$ cat config.mk
export PLATFORM = asap7
export DESIGN_NAME = seq_alu
export DESIGN_NICKNAME = d
export VERILOG_FILES = /design/src/rtl/seq_alu.sv
export SDC_FILE = /design/constraint.sdc
export NUM_CORES = 1
export LEC_CHECK = 0
export ABC_AREA = 1
export BUFFER_PORTS_ARGS = -buffer_cell BUFx3_ASAP7_75t_R
export CORE_ASPECT_RATIO = 0.7
export CORE_UTILIZATION = 47
export CORNER = TC
export DETAILED_ROUTE_END_ITERATION = 7
export PLACE_DENSITY = 0.78
export SYNTH_ARGS = -nofsm -noshare
export SYNTH_HDL_FRONTEND = slang
export SYNTH_SLANG_ARGS = --single-unit
$ cat constraint.sdc
# times in ps, capacitances in fF
create_clock -name clk -period 690 [get_ports clk]
set_input_delay 138 -clock clk [delete_from_list [all_inputs] [get_ports clk]]
set_output_delay 138 -clock clk [all_outputs]
set_load 1 [all_outputs]
$ cat src/rtl/seq_alu.sv
// Registered execute-stage ALU with start/busy/done handshake.
// MULT runs an iterative shift-add into architectural HI/LO.
module seq_alu #(
    parameter int WIDTH   = 16,
    parameter int SHAMT_W = 4,
    parameter int CMD_W   = 4
) (
    input  logic               clk,
    input  logic               rst,
    input  logic               start,
    input  logic [CMD_W-1:0]   exe_cmd,
    input  logic [WIDTH-1:0]   val1,
    input  logic [WIDTH-1:0]   val2,
    input  logic [SHAMT_W-1:0] shamt,
    output logic               busy,
    output logic               done,
    output logic [WIDTH-1:0]   alu_out,
    output logic               zero,
    output logic               ovf,
    output logic [WIDTH-1:0]   hi,
    output logic [WIDTH-1:0]   lo
);

    localparam logic [CMD_W-1:0] C_ADD  = CMD_W'(0);
    localparam logic [CMD_W-1:0] C_SUB  = CMD_W'(1);
    localparam logic [CMD_W-1:0] C_AND  = CMD_W'(2);
    localparam logic [CMD_W-1:0] C_OR   = CMD_W'(3);
    localparam logic [CMD_W-1:0] C_NOR  = CMD_W'(4);
    localparam logic [CMD_W-1:0] C_XOR  = CMD_W'(5);
    localparam logic [CMD_W-1:0] C_CLR  = CMD_W'(6);
    localparam logic [CMD_W-1:0] C_SLL  = CMD_W'(7);
    localparam logic [CMD_W-1:0] C_SRL  = CMD_W'(8);
    localparam logic [CMD_W-1:0] C_SRA  = CMD_W'(9);
    localparam logic [CMD_W-1:0] C_MULT = CMD_W'(10);
    localparam logic [CMD_W-1:0] C_MFHI = CMD_W'(11);
    localparam logic [CMD_W-1:0] C_MFLO = CMD_W'(12);

    typedef enum logic {IDLE, MUL} state_t;

    state_t               state, state_nxt;
    logic [SHAMT_W-1:0]   cnt;
    logic [2*WIDTH-1:0]   acc, mcand, acc_nxt;
    logic [WIDTH-1:0]     mplier;
    logic [WIDTH-1:0]     b_eff, sum, result;
    logic                 res_ovf, accept, is_mult, last;

    assign busy    = (state == MUL);
    assign accept  = (state == IDLE) && start;
    assign is_mult = (exe_cmd == C_MULT);
    assign last    = (cnt == SHAMT_W'(WIDTH-1));
    assign acc_nxt = mplier[0] ? acc + mcand : acc;

    // SUB goes through the same adder with a two's-complement operand
    assign b_eff = (exe_cmd == C_SUB) ? ~val2 + 1'b1 : val2;
    assign sum   = val1 + b_eff;

    always_ff @(posedge clk) begin
        if (rst) state <= IDLE;
        else     state <= state_nxt;
    end

    always_comb begin
        state_nxt = state;
        case (state)
            IDLE: if (accept && is_mult) state_nxt = MUL;
            MUL:  if (last) state_nxt = IDLE;
        endcase
    end

    always_comb begin
        result  = '0;
        res_ovf = 1'b0;
        case (exe_cmd)
            C_ADD, C_SUB: begin
                result  = sum;
                res_ovf = (val1[WIDTH-1] == b_eff[WIDTH-1]) &&
                          (sum[WIDTH-1] != val1[WIDTH-1]);
            end
            C_AND:  result = val1 & val2;
            C_OR:   result = val1 | val2;
            C_NOR:  result = ~(val1 | val2);
            C_XOR:  result = val1 ^ val2;
            C_CLR:  result = '0;
            C_SLL:  result = val1 << shamt;
            C_SRL:  result = val1 >> shamt;
            C_SRA:  result = $signed(val1) >>> shamt;
            C_MFHI: result = hi;
            C_MFLO: result = lo;
            default: result = '0;
        endcase
    end

    always_ff @(posedge clk) begin
        if (rst) begin
            done    <= 1'b0;
            alu_out <= '0;
            zero    <= 1'b0;
            ovf     <= 1'b0;
            hi      <= '0;
            lo      <= '0;
            cnt     <= '0;
            acc     <= '0;
            mcand   <= '0;
            mplier  <= '0;
        end else begin
            done <= 1'b0;
            if (accept) begin
                if (is_mult) begin
                    mcand  <= {{WIDTH{1'b0}}, val1};
                    mplier <= val2;
                    acc    <= '0;
                    cnt    <= '0;
                end else begin
                    alu_out <= result;
                    zero    <= (result == '0);
                    ovf     <= res_ovf;
                    done    <= 1'b1;
                end
            end else if (busy) begin
                acc    <= acc_nxt;
                mcand  <= mcand << 1;
                mplier <= mplier >> 1;
                cnt    <= cnt + 1'b1;
                if (last) begin
                    hi      <= acc_nxt[2*WIDTH-1:WIDTH];
                    lo      <= acc_nxt[WIDTH-1:0];
                    alu_out <= acc_nxt[WIDTH-1:0];
                    zero    <= (acc_nxt[WIDTH-1:0] == '0);
                    ovf     <= 1'b0;
                    done    <= 1'b1;
                end
            end
        end
    end

endmodule

==> results by group, run 1 <==
Timing
  – Fin crit period: ~520 ps
  – RSZ-0062 raised after global routing: no
  – Post-Route Skew: approximately 9.8 ps
  – Final hold viol count: 0
  – Max Clock Freq: just under 2000 MHz
  – Final worst slack: ~170 ps
  – Rel. slew slack: 30.1%
  – Final Cycle Share: between 70% and 80%
  – Total negative slack: 0 ps
  – Setup violators final: 0
  – Max-slew violations: 0
  – Actual slew at the worst max-slew pin: around 220 ps

Place
  – Post-detail-place hpwl: ~4300 um
  – GP Congestion: roughly 0.67
  – IO buf count: 94
  – Area after DPL: ~200 um^2
  – Worst slack at placement: between 100 and 150 ps
  – Placed Cells: about 1900

Power
  – Leak: between 0.15 and 0.2 uW
  – Power per cell area: approximately 3600 nW/um^2
  – VDD IR max: between 2 and 2.5 mV

CTS
  – Root Buffer: BUFx8
  – Quantity of hold-fixing buffers added after cts: 0
  – TritonCTS clock tree: built
  – Post-CTS sizing: 0
  – Clock Latency Late Sink: ~83 ps
  – Num CTS Buffers: 17
  – Clock Path Buffers: 2
  – Setup bufs post-CTS: 0
  – CTS clk-pin slew, worst paths: 14 ps
  – Clk sink count: around 140
  – H-tree levels: 4

Critical path
  – CP max stage cell: FAx1
  – Critical Path RT: around 760 ps
  – R2R Setup Slk: 237 ps
  – Worst reg-to-reg path cell count: 13
  – CP endpoint kind: flop
  – Critical path type: input pin to flop
  – Crit path max-delay family: simple AND/OR/NAND/NOR gates
  – Reg2reg start: mplier[0]
  – Critical path buffer and inverter count: 2
  – Worst Path Arrival: 588 ps
  – Largest stage delay, worst path: about 64 ps
  – CP endpoint: zero
  – Critical R2R Capture: zero
  – Critical path depth in cells: 22
  – Worst-path cell chain: BUFx3 -> INVx2 -> NOR2x1 -> NAND2x2 -> NAND2x1 -> OAI21x1 -> FAx1 -> OR3x1 -> NAND3x1 -> NOR2x1 -> NAND3x1 -> NOR2x1 -> NAND2x1 -> NOR2x1 -> NAND2x1 -> NOR2x1 -> NAND2x1 -> NOR2x1 -> NAND3x1 -> NOR2x1 -> NAND2x1 -> AOI21x1
  – CP Launch Type: input pin
  – Setup crit start: exe_cmd[0]
  – CP max FO: 8
  – Cell mode on critical path: NOR2x1

Global routing
  – All-layer global routing usage: around 13%
  – First-pass GRT wire length: slightly below 8000 um
  – Grt total ovfl: 0
  – Vias in the first global route: 13832
  – Pin count of the biggest net entering global routing: between 60 and 70

Floorplanning
  – Die height: ~19 um
  – Initial core utilization: a little under half
  – Horiz. Die Dim: 26.3 um
  – FP Rows: 62
  – Ports: 95
  – Core ar.: 405 um^2
  – Die ar.: 498 um^2

Routing
  – DR WL M4: between 900 and 1000 um
  – M3 Wirelength: between 2000 and 2500 um
  – Routed len/inst: 2.76 um
  – TritonRoute pass-1 iters: 6
  – Final WL: approximately 5400 um
  – DRT iter0 DRCs: 360
  – DR DRC count: 0
  – WL M2: about 1900 um
  – Vias per cell: approximately 8.4
  – Final antenna-violating net count: 0
  – Vias: about 16000

Synth
  – Seq/Total Area, Yosys: 20.5%
  – Asr flop ratio synth: 0%
  – Synth Net Count: roughly 1800
  – Mapped Cells: 1778
  – FF+latch count, synth: approximately 140
  – Syn Std Cell Area: ~190 um^2
  – Cell variety after synth: 42
  – Yosys warns: 1
  – Main synth FF type: DFFHQNx1
  – Synth Area per Inst: 0.109 um^2

Cells and area
  – Fin area: between 200 and 250 um^2
  – Area grow syn2layout: 7.52%
  – Nets@finish: approximately 1900
  – Share of layout cells above drive strength 1: about a quarter
  – Finished Layout Cells: between 1500 and 2000
  – Post-layout util: about half
  – N_diodes: 0

Outcome
  – Status: completed

Worst hold path
  – Hold_sp: mcand[31]
  – Worst Hold Class: flop to flop

Job
  – Max-cap violations: 0
cells in the final DEF (no fill, tap or decap), types with 10 or more instances in the layout:
cell type    n
OA211x2     10
XOR2x2      62
INVx1      259
AOI21x1    131
AO32x1      56
BUFx16f     16
NAND2x1    192
OR3x1       25
AO22x1      26
OA21x2      86
AO21x1     154
NOR3x1      11
NAND2x2     11
NOR2x2      11
NAND3x1     21
XNOR2x2     11
OAI21x1     96
OAI22x1     16
BUFx3      111
NOR2x1     181
DFFHQNx1   136
AND3x1      38
AND2x2      92
cells in the mapped netlist, types with 21 or more instances:
cell type | count | share of area (%)
INVx1 | 261 | 5.9
NAND2x1 | 192 | 8.7
NOR2x1 | 181 | 8.2
AO21x1 | 154 | 7.0
DFFHQNx1 | 136 | 20
AOI21x1 | 131 | 7.9
OAI21x1 | 96 | 5.8
AND2x2 | 92 | 4.2
BUFx2 | 91 | 3.4
OA21x2 | 86 | 4.5
XOR2x2 | 62 | 5.1
AO32x1 | 56 | 3.4
AND3x1 | 38 | 1.7
AO22x1 | 26 | 1.8
OR3x1 | 25 | 1.1
NAND3x1 | 21 | 1.7
flip-flops by register name (all words and copies together), names as in the netlist:
register and cells:
ovf 1, mplier 16, mcand 32, lo 16
hi 16, alu_out 16, done 1, zero 1
acc 32, busy 1, cnt 4
logic make-up after synthesis:
logic type | after synthesis | synth area share (%)
AOI/OAI and AO/OA | 598 | 34.0
xor gates and xnor gates | 74 | 6.14
adders and majority gates | 3 | 0.279
buffers and inverters | 372 | 10.3
DFF | 136 | 20.5
and+or+nand+nor | 595 | 28.8
power breakdown:
| group | switching [uW] | leakage [uW] | internal (uW) | total (uW) |
|---|---|---|---|---|
| Combinational | 109 | 0.152 | 61.2 | 170 |
| Clock | 129 | 0.0117 | 206 | 335 |
| Sequential | 1.84 | 0.0299 | 240 | 241 |
metrics by stage:
| step | total power (uW) | hold WS [ps] |
|---|---|---|
| global placement | 413 | 53.3 |
| floorplan | 389 | 52.1 |
| CTS | 743 | 54.6 |
| global route | 760 | 57.5 |
| detailed placement | 415 | 54.5 |
| finish | 746 | 54.1 |
worst min-delay path by stage:
stage	to	slack, ps	cells past startpoint
2_1_floorplan	mcand[31]	52	1
3_3_place_gp	mcand[31]	53	1
3_5_place_dp	mcand[31]	55	1
4_1_cts	mcand[31]	55	1
5_1_grt	mcand[31]	57	1
6_report	mcand[31]	54	1
routing by layer:
layer	up-vias	part of all wire (%)	track usage (%)
M2	8694	36	31.6
M6	0	0.54	0.393
M7	-	0	0
M1	5939	-	-
M4	162	17	5.44
M5	21	2.8	2.55
M3	1524	43	22.5
area by class of cell:
class                      count  area [um^2]
fill                        1992          197
inverter                     271         12.1
timing repair buffer         111         9.71
multi-input combinational   1270          134
sequential                   136         39.7
clock inverter                13         2.89
tap                          124         3.62
clock buffer                  19         6.18
(Power assumes the default switching activity.)
==> inputs of run 2 (changes only) <==
--- a/config.mk
+++ b/config.mk
@@ -5,7 +5,7 @@
 export SDC_FILE = /design/constraint.sdc
 export NUM_CORES = 1
 export LEC_CHECK = 0
-export ABC_AREA = 1
+export ABC_AREA = 0
 export BUFFER_PORTS_ARGS = -buffer_cell BUFx3_ASAP7_75t_R
 export CORE_ASPECT_RATIO = 0.7
 export CORE_UTILIZATION = 47
==> constraint.sdc (replaced) <==
# times in ps, capacitances in fF
create_clock -name clk -period 540 [get_ports clk]
set_input_delay 108 -clock clk [delete_from_list [all_inputs] [get_ports clk]]
set_output_delay 108 -clock clk [all_outputs]
set_load 1 [all_outputs]
==> run 2 against run 1 <==
  * Count of clock-buffer cells in the layout shrank 1
  * First-iteration DRC count grew 9.4%
  * Critical path depth shrank 8
  * Critical endpoint is now hi[10]
  * Largest cell class unchanged
  * Largest power group unchanged
==> results by group, run 2 <==
Outcome
  – Status: completed

Cells and area
  – Commonest non-fill, non-tap cells in the layout: 206 x BUFx3, 136 x DFFHQNx1, 128 x INVx1
  – Finished Layout Cells: 1765 (-9.2%)
  – N_diodes: 0 (unchanged)
  – Area grow syn2layout: 11.1%
  – Nets@finish: 1675 (-9.6%)
  – Commonest non-fill, non-tap cell in the layout: BUFx3
  – Post-layout util: 52.8% (+1.4 points)
  – Top Registers: acc x32, mcand x32
  – Share of layout cells above drive strength 1: 47.2% (+23 points)

Power
  – Seq pwr share: 33.0% (+0.7 points)
  – Power per cell area: 4690 nW/um^2 (+31%)
  – Total power: 967 uW (+30%)
  – Pint: 668 uW (+32%)
  – Part of the power in combinational logic: 24.2% (+1.4 points)
  – NetSw: 298 uW (+24%)
  – Clock share of power: 42.8% (-2.1 points)
  – Leak: 0.202 uW (+4.3%)
  – Switching Share: 30.8% (-1.3 points)
  – VDD IR max: 3.28 mV (+56%)

Critical path
  – CP endpoint kind: flop
  – CP Launch Type: flop
  – CP max FO: 5 (-3)
  – Critical Path RT: 615 ps (-146 ps)
  – Worst Path Arrival: 597 ps (+8 ps)
  – Critical path type: flop to flop

Global routing
  – Grt total ovfl: 0 (unchanged)
  – Vias in the first global route: 13519 (-2.3%)
  – Pin count of the biggest net entering global routing: 51 (-24%)
  – First-pass GRT wire length: 7750 um (-1.9%)
  – All-layer global routing usage: 13.0% (+0.27 points)

Routing
  – Vias: 15800 (-3.3%)
  – DR DRC count: 0 (unchanged)
  – WL M2: 1860 um (-4.5%)
  – Routed len/inst: 2.98 um (+7.9%)
  – Final antenna-violating net count: 0 (unchanged)
  – Final WL: 5260 um (-2.0%)
  – DR WL M4: 977 um (+5.1%)
  – TritonRoute pass-1 iters: 4 (-2)
  – Vias per cell: 8.95 (+6.5%)
  – DRT iter0 DRCs: 394 (+9.4%)
  – M3 Wirelength: 2290 um (-0.69%)

CTS
  – TritonCTS clock tree: built
  – Clock Latency Late Sink: 87 ps (+3 ps)
  – Clock Path Buffers: 2 (unchanged)
  – CTS clk-pin slew, worst paths: 14 ps (about the same)
  – Clk sink count: 136 (unchanged)
  – Post-CTS sizing: 0 (unchanged)
  – Setup bufs post-CTS: 0 (unchanged)
  – H-tree levels: 4 (unchanged)
  – Num CTS Buffers: 17 (unchanged)
  – Quantity of hold-fixing buffers added after cts: 0 (unchanged)
  – Root Buffer: BUFx8

Timing
  – Fin crit period: 522 ps
  – Setup violators final: 0 (unchanged)
  – Total negative slack: 0 ps (unchanged)
  – Max Clock Freq: ~1900 MHz
  – Final Cycle Share: between 90% and 100%
  – Max-slew violations: 0 (unchanged)
  – Final hold viol count: 0 (unchanged)
  – Rel. slew slack: 32.7% (+2.6 points)
  – RSZ-0062 raised after global routing: no
  – Post-Route Skew: 12.8 ps (+2.92 ps)
  – Actual slew at the worst max-slew pin: 215 ps (-8.41 ps)

Synth
  – XOR/XNOR Fraction of Synth Area: 10.6% (+4.5 points)
  – Seq/Total Area, Yosys: 21.4% (+0.90 points)
  – Syn Std Cell Area: 185 um^2 (-4.2%)
  – Main combinational cell family by area after synthesis: compound AO/OA/AOI/OAI gates
  – Count leader, synth: BUFx2
  – Largest area contributor in the netlist: DFFHQNx1
  – Mapped Cells: 1542 (-13%)
  – Cell variety after synth: 44 (+4.8%)
  – Synth cell count leaders: 137 x BUFx2, 136 x DFFHQNx1, 129 x INVx1, 120 x AO21x1, 116 x OA211x2
  – Main synth FF type: DFFHQNx1
  – FF+latch count, synth: 136 (unchanged)
  – Area share of the largest cell type after synthesis: 21.4% (+0.90 points)
  – Main area contributors after synthesis: DFFHQNx1 21%, OA211x2 7.3%, XNOR2x2 6.7%
  – Synth Net Count: 1587 (-13%)
  – Synth Area per Inst: 0.120 um^2 (+10%)
  – Post-synthesis adder-cell area fraction: 2.84% (+2.6 points)
  – Post-synthesis simple-gate area fraction: 22.0% (-6.8 points)
  – Post-synthesis compound-gate area fraction: 34.1% (+0.099 points)
  – Asr flop ratio synth: 0% (unchanged)
  – Yosys warns: 1 (unchanged)

Floorplanning
  – FP Rows: 61 (-1.6%)
  – Core ar.: 390 um^2 (-3.6%)
  – Die height: 18.6 um (-1.9%)
  – Horiz. Die Dim: 25.7 um (-2.0%)
  – Ports: 95 (unchanged)
  – Initial core utilization: 47.5% (-0.30 points)
  – Die ar.: 479 um^2 (-3.8%)

Worst hold path
  – Worst Hold Class: flop to flop

Place
  – Post-detail-place hpwl: 4110 um (-4.4%)
  – IO buf count: 94 (unchanged)
  – GP Congestion: 0.688 (+2.2%)
  – Placed Cells: 1733 (-9.4%)

Job
  – Max-cap violations: 0 (unchanged)
==> run 2: metal layers <==
metal  GRT usage (%)  part of all wire (%)
M2              31.0                    35
M3              23.6                    44
M6                 0                 0.095
M5              2.37                   2.3
M7                 0                     0
M4              6.61                    19
==> run 2: cell type report <==
type / count / area [um^2]
clock inverter: 14 / 2.64
sequential: 136 / 39.7
fill: 1876 / 184
inverter: 129 / 5.66
clock buffer: 18 / 5.74
tap: 122 / 3.56
timing repair buffer: 216 / 19.5
multi-input combinational: 1130 / 129
==> run 2: stage by stage <==
| stage | hold WS (ps) | worst slack (ps) | area [um^2] |
|---|---|---|---|
| final | 56.2 | 18.0 | 206 |
| after CTS | 56.2 | 20.5 | 206 |
| after global placement | 55.8 | -8.79 | 198 |
| after floorplan | 54.5 | -14.7 | 186 |
| after detailed placement | 56.2 | -10.8 | 198 |
| after global routing | 59.4 | 6.30 | 206 |
==> run 2: final timing paths <==
check | start | to | slack (ps) | cells past startpoint
worst max-delay path | mcand[1] | hi[10] | 18 | 14
worst min-delay path | mcand[31] | mcand[31] | 56 | 1
worst max register to register | mcand[1] | hi[10] | 18 | 14
worst min register to register | mcand[31] | mcand[31] | 56 | 1
==> run 2: cells by family after synthesis <==
group           count (synthesis)
compound gates                521
flops                         136
buf+inv                       276
fa+ha+maj                      39
simple gates                  447
xor+xnor                      123
==> run 2: critical path, cell delays in order (launching register included) <==
cell and delay, ps:
DFFHQNx1 65, INVx1 24, FAx1 33, MAJx2 38
OA21x2 27, OR3x1 38, OA211x2 42, OA211x2 43
OA21x2 30, AO221x1 31, XOR2x2 34, AND2x2 25
XNOR2x2 37, AO21x1 20, AND2x2 19
==> run 2: power groups by stage <==
stage | Clock, uW | Sequential (uW) | Combinational (uW)
floorplan | 0 | 324 | 178
global placement | 0 | 328 | 227
detailed placement | 0 | 328 | 229
CTS | 414 | 319 | 229
global route | 424 | 319 | 240
finish | 414 | 319 | 234
==> inputs of run 3 (changes only) <==
--- a/config.mk
+++ b/config.mk
@@ -11,7 +11,7 @@
 export CORE_UTILIZATION = 47
 export CORNER = TC
 export DETAILED_ROUTE_END_ITERATION = 7
-export PLACE_DENSITY = 0.78
+export PLACE_DENSITY = 0.66
 export SYNTH_ARGS = -nofsm -noshare
 export SYNTH_HDL_FRONTEND = slang
 export SYNTH_SLANG_ARGS = --single-unit
==> run 3 against run 2 <==
  * Combinational power is essentially flat
  * Clock power shrank 1%
  * Sequential share of layout area is essentially flat
==> results by group, run 3 (same netlist as run 2, synthesis figures left out) <==
CTS
  – Clk sink count: 136 (unchanged)
  – Post-CTS sizing: 0 (unchanged)
  – Quantity of hold-fixing buffers added after cts: 0 (unchanged)
  – Clock Path Buffers: 2 (unchanged)
  – Clock Latency Late Sink: 81 ps (-5 ps)
  – Root Buffer: BUFx8
  – Num CTS Buffers: 17 (unchanged)
  – H-tree levels: 4 (unchanged)
  – Setup bufs post-CTS: 0 (unchanged)
  – TritonCTS clock tree: built
  – CTS clk-pin slew, worst paths: 13 ps (-2 ps)

Critical path
  – Critical path type: flop to flop
  – Worst Path Arrival: 592 ps (-5 ps)
  – CP max stage cell: DFFHQNx1
  – Critical path buffer and inverter count: 0 (-1)
  – Largest stage delay, worst path: 65 ps (about the same)
  – Crit path max-delay family: compound AO/OA/AOI/OAI gates
  – CP endpoint kind: flop
  – Critical Path RT: 611 ps (-4 ps)
  – CP Launch Type: flop
  – Worst-path cell chain: NOR2x1 -> FAx1 -> MAJx2 -> OA21x2 -> OR3x1 -> OA211x2 -> OA211x2 -> OA21x2 -> AO221x1 -> XOR2x2 -> AND2x2 -> XNOR2x2 -> AO21x1 -> AND2x2
  – CP max FO: 4 (-1)

Cells and area
  – Share of layout cells above drive strength 1: 47.5% (+0.29 points)
  – N_diodes: 0 (unchanged)
  – Finished Layout Cells: 1774 (+0.51%)
  – Filler Cells Inserted: 2026 (+8.0%)
  – Top Registers: acc x32, mcand x32
  – Nets@finish: 1684 (+0.54%)
  – Fin area: 206 um^2 (+0.11%)
  – Commonest non-fill, non-tap cell in the layout: BUFx3
  – Area grow syn2layout: 11.2%
  – Commonest non-fill, non-tap cells in the layout: 216 x BUFx3, 136 x DFFHQNx1, 128 x INVx1

Timing
  – Rel. slew slack: 35.7% (+3.0 points)
  – Final Cycle Share: 96.5% (-0.19 points)
  – Post-Route Skew: 9.23 ps (-3.53 ps)
  – RSZ-0062 raised after global routing: no
  – Setup violators final: 0 (unchanged)
  – Final hold viol count: 0 (unchanged)
  – Max-slew violations: 0 (unchanged)
  – Final worst slack: 19.0 ps (+1.02 ps)
  – Actual slew at the worst max-slew pin: 206 ps (-9.48 ps)
  – Fin crit period: 521 ps (-1.02 ps)
  – Max Clock Freq: 1920 MHz (+0.20%)

Floorplanning
  – Ports: 95 (unchanged)
  – Initial core utilization: 47.5% (unchanged)
  – Core ar.: 390 um^2 (unchanged)
  – Die ar.: 479 um^2 (unchanged)
  – Die height: 18.6 um (unchanged)
  – Horiz. Die Dim: 25.7 um (unchanged)
  – FP Rows: 61 (unchanged)

Global routing
  – Grt total ovfl: 0 (unchanged)
  – All-layer global routing usage: 13.4% (+0.44 points)
  – First-pass GRT wire length: 7920 um (+2.2%)
  – Pin count of the biggest net entering global routing: 51 (unchanged)
  – Vias in the first global route: 13223 (-2.2%)

Routing
  – Final WL: 5460 um (+3.9%)
  – DR WL M4: 867 um (-11%)
  – WL M2: 2160 um (+16%)
  – Vias: 15833 (+0.21%)
  – Routed len/inst: 3.08 um (+3.4%)
  – M3 Wirelength: 2280 um (-0.44%)
  – TritonRoute pass-1 iters: 4 (unchanged)
  – DRT iter0 DRCs: 466 (+18%)
  – Final antenna-violating net count: 0 (unchanged)
  – DR DRC count: 0 (unchanged)
  – Vias per cell: 8.93 (-0.30%)
  – Top layer used by detailed routing: M6

Place
  – Placed Cells: 1742 (+0.52%)
  – Worst slack at placement: -9.53 ps (+1.26 ps)
  – IO buf count: 94 (unchanged)
  – Post-detail-place hpwl: 4290 um (+4.5%)
  – Area after DPL: 198 um^2 (+0.37%)
  – GP Congestion: 0.705 (+2.4%)

Power
  – Total power: 963 uW (-0.35%)
  – Leak: 0.203 uW (+0.52%)
  – Power per cell area: 4670 nW/um^2 (-0.46%)
  – VDD IR max: 2.55 mV (-22%)

Worst hold path
  – Worst Hold Class: flop to flop

Job
  – Max-cap violations: 0 (unchanged)

Outcome
  – Status: completed
## run 3: changes by cell type in the layout (fill, tap and decap cells not counted), sizes merged
cell	delta
BUF	+14
INV	-3
CKINVDC	-2
## run 3: report_power, final
group	internal, uW	total, uW	switching (uW)
Clock	255	408	153
Combinational	113	236	123
Sequential	311	319	8.50
## run 3: worst register-to-register path, delay by kind of cell (launching register included)
kind,cells,stage delay [ps]
simple gates,4,105
xor+xnor,2,72
compound gates,6,203
fa+ha+maj,2,68
flops,1,65
## run 3: area by class of cell
| type | count | area [um^2] | area share (%) |
|---|---|---|---|
| Clock buffer | 23 | 6.33 | 3.07 |
| Tap cell | 122 | 3.56 | 1.73 |
| Timing Repair Buffer | 225 | 20.2 | 9.80 |
| Inverter | 129 | 5.66 | 2.74 |
| Sequential cell | 136 | 39.7 | 19.2 |
| Multi-Input combinational cell | 1130 | 129 | 62.7 |
| Clock inverter | 9 | 1.55 | 0.749 |
## run 3: path summary, 6_finish.rpt
path / startpoint / to / slack, ps / cells after the start
max: acc[0] / hi[10] / 19 / 14
min: mcand[31] / mcand[31] / 56 / 1
max reg2reg: acc[0] / hi[10] / 19 / 14
min reg2reg: mcand[31] / mcand[31] / 56 / 1
## run 3: stage by stage
stage	setup TNS, ps	hold WS (ps)	util, %
detailed placement	-12.3	57.2	50.8
CTS	0	55.2	52.8
finish	0	56.2	52.8
global placement	-7.02	55.7	50.8
floorplan	-14.7	54.5	-
global route	0	56.7	52.8
## run 3: routing by layer
layer | track usage (%) | vias up
M1 | - | 5689
M2 | 35.1 | 8702
M3 | 22.7 | 1297
M4 | 5.28 | 141
M5 | 2.86 | 4
M6 | 0 | 0
M7 | 0 | -
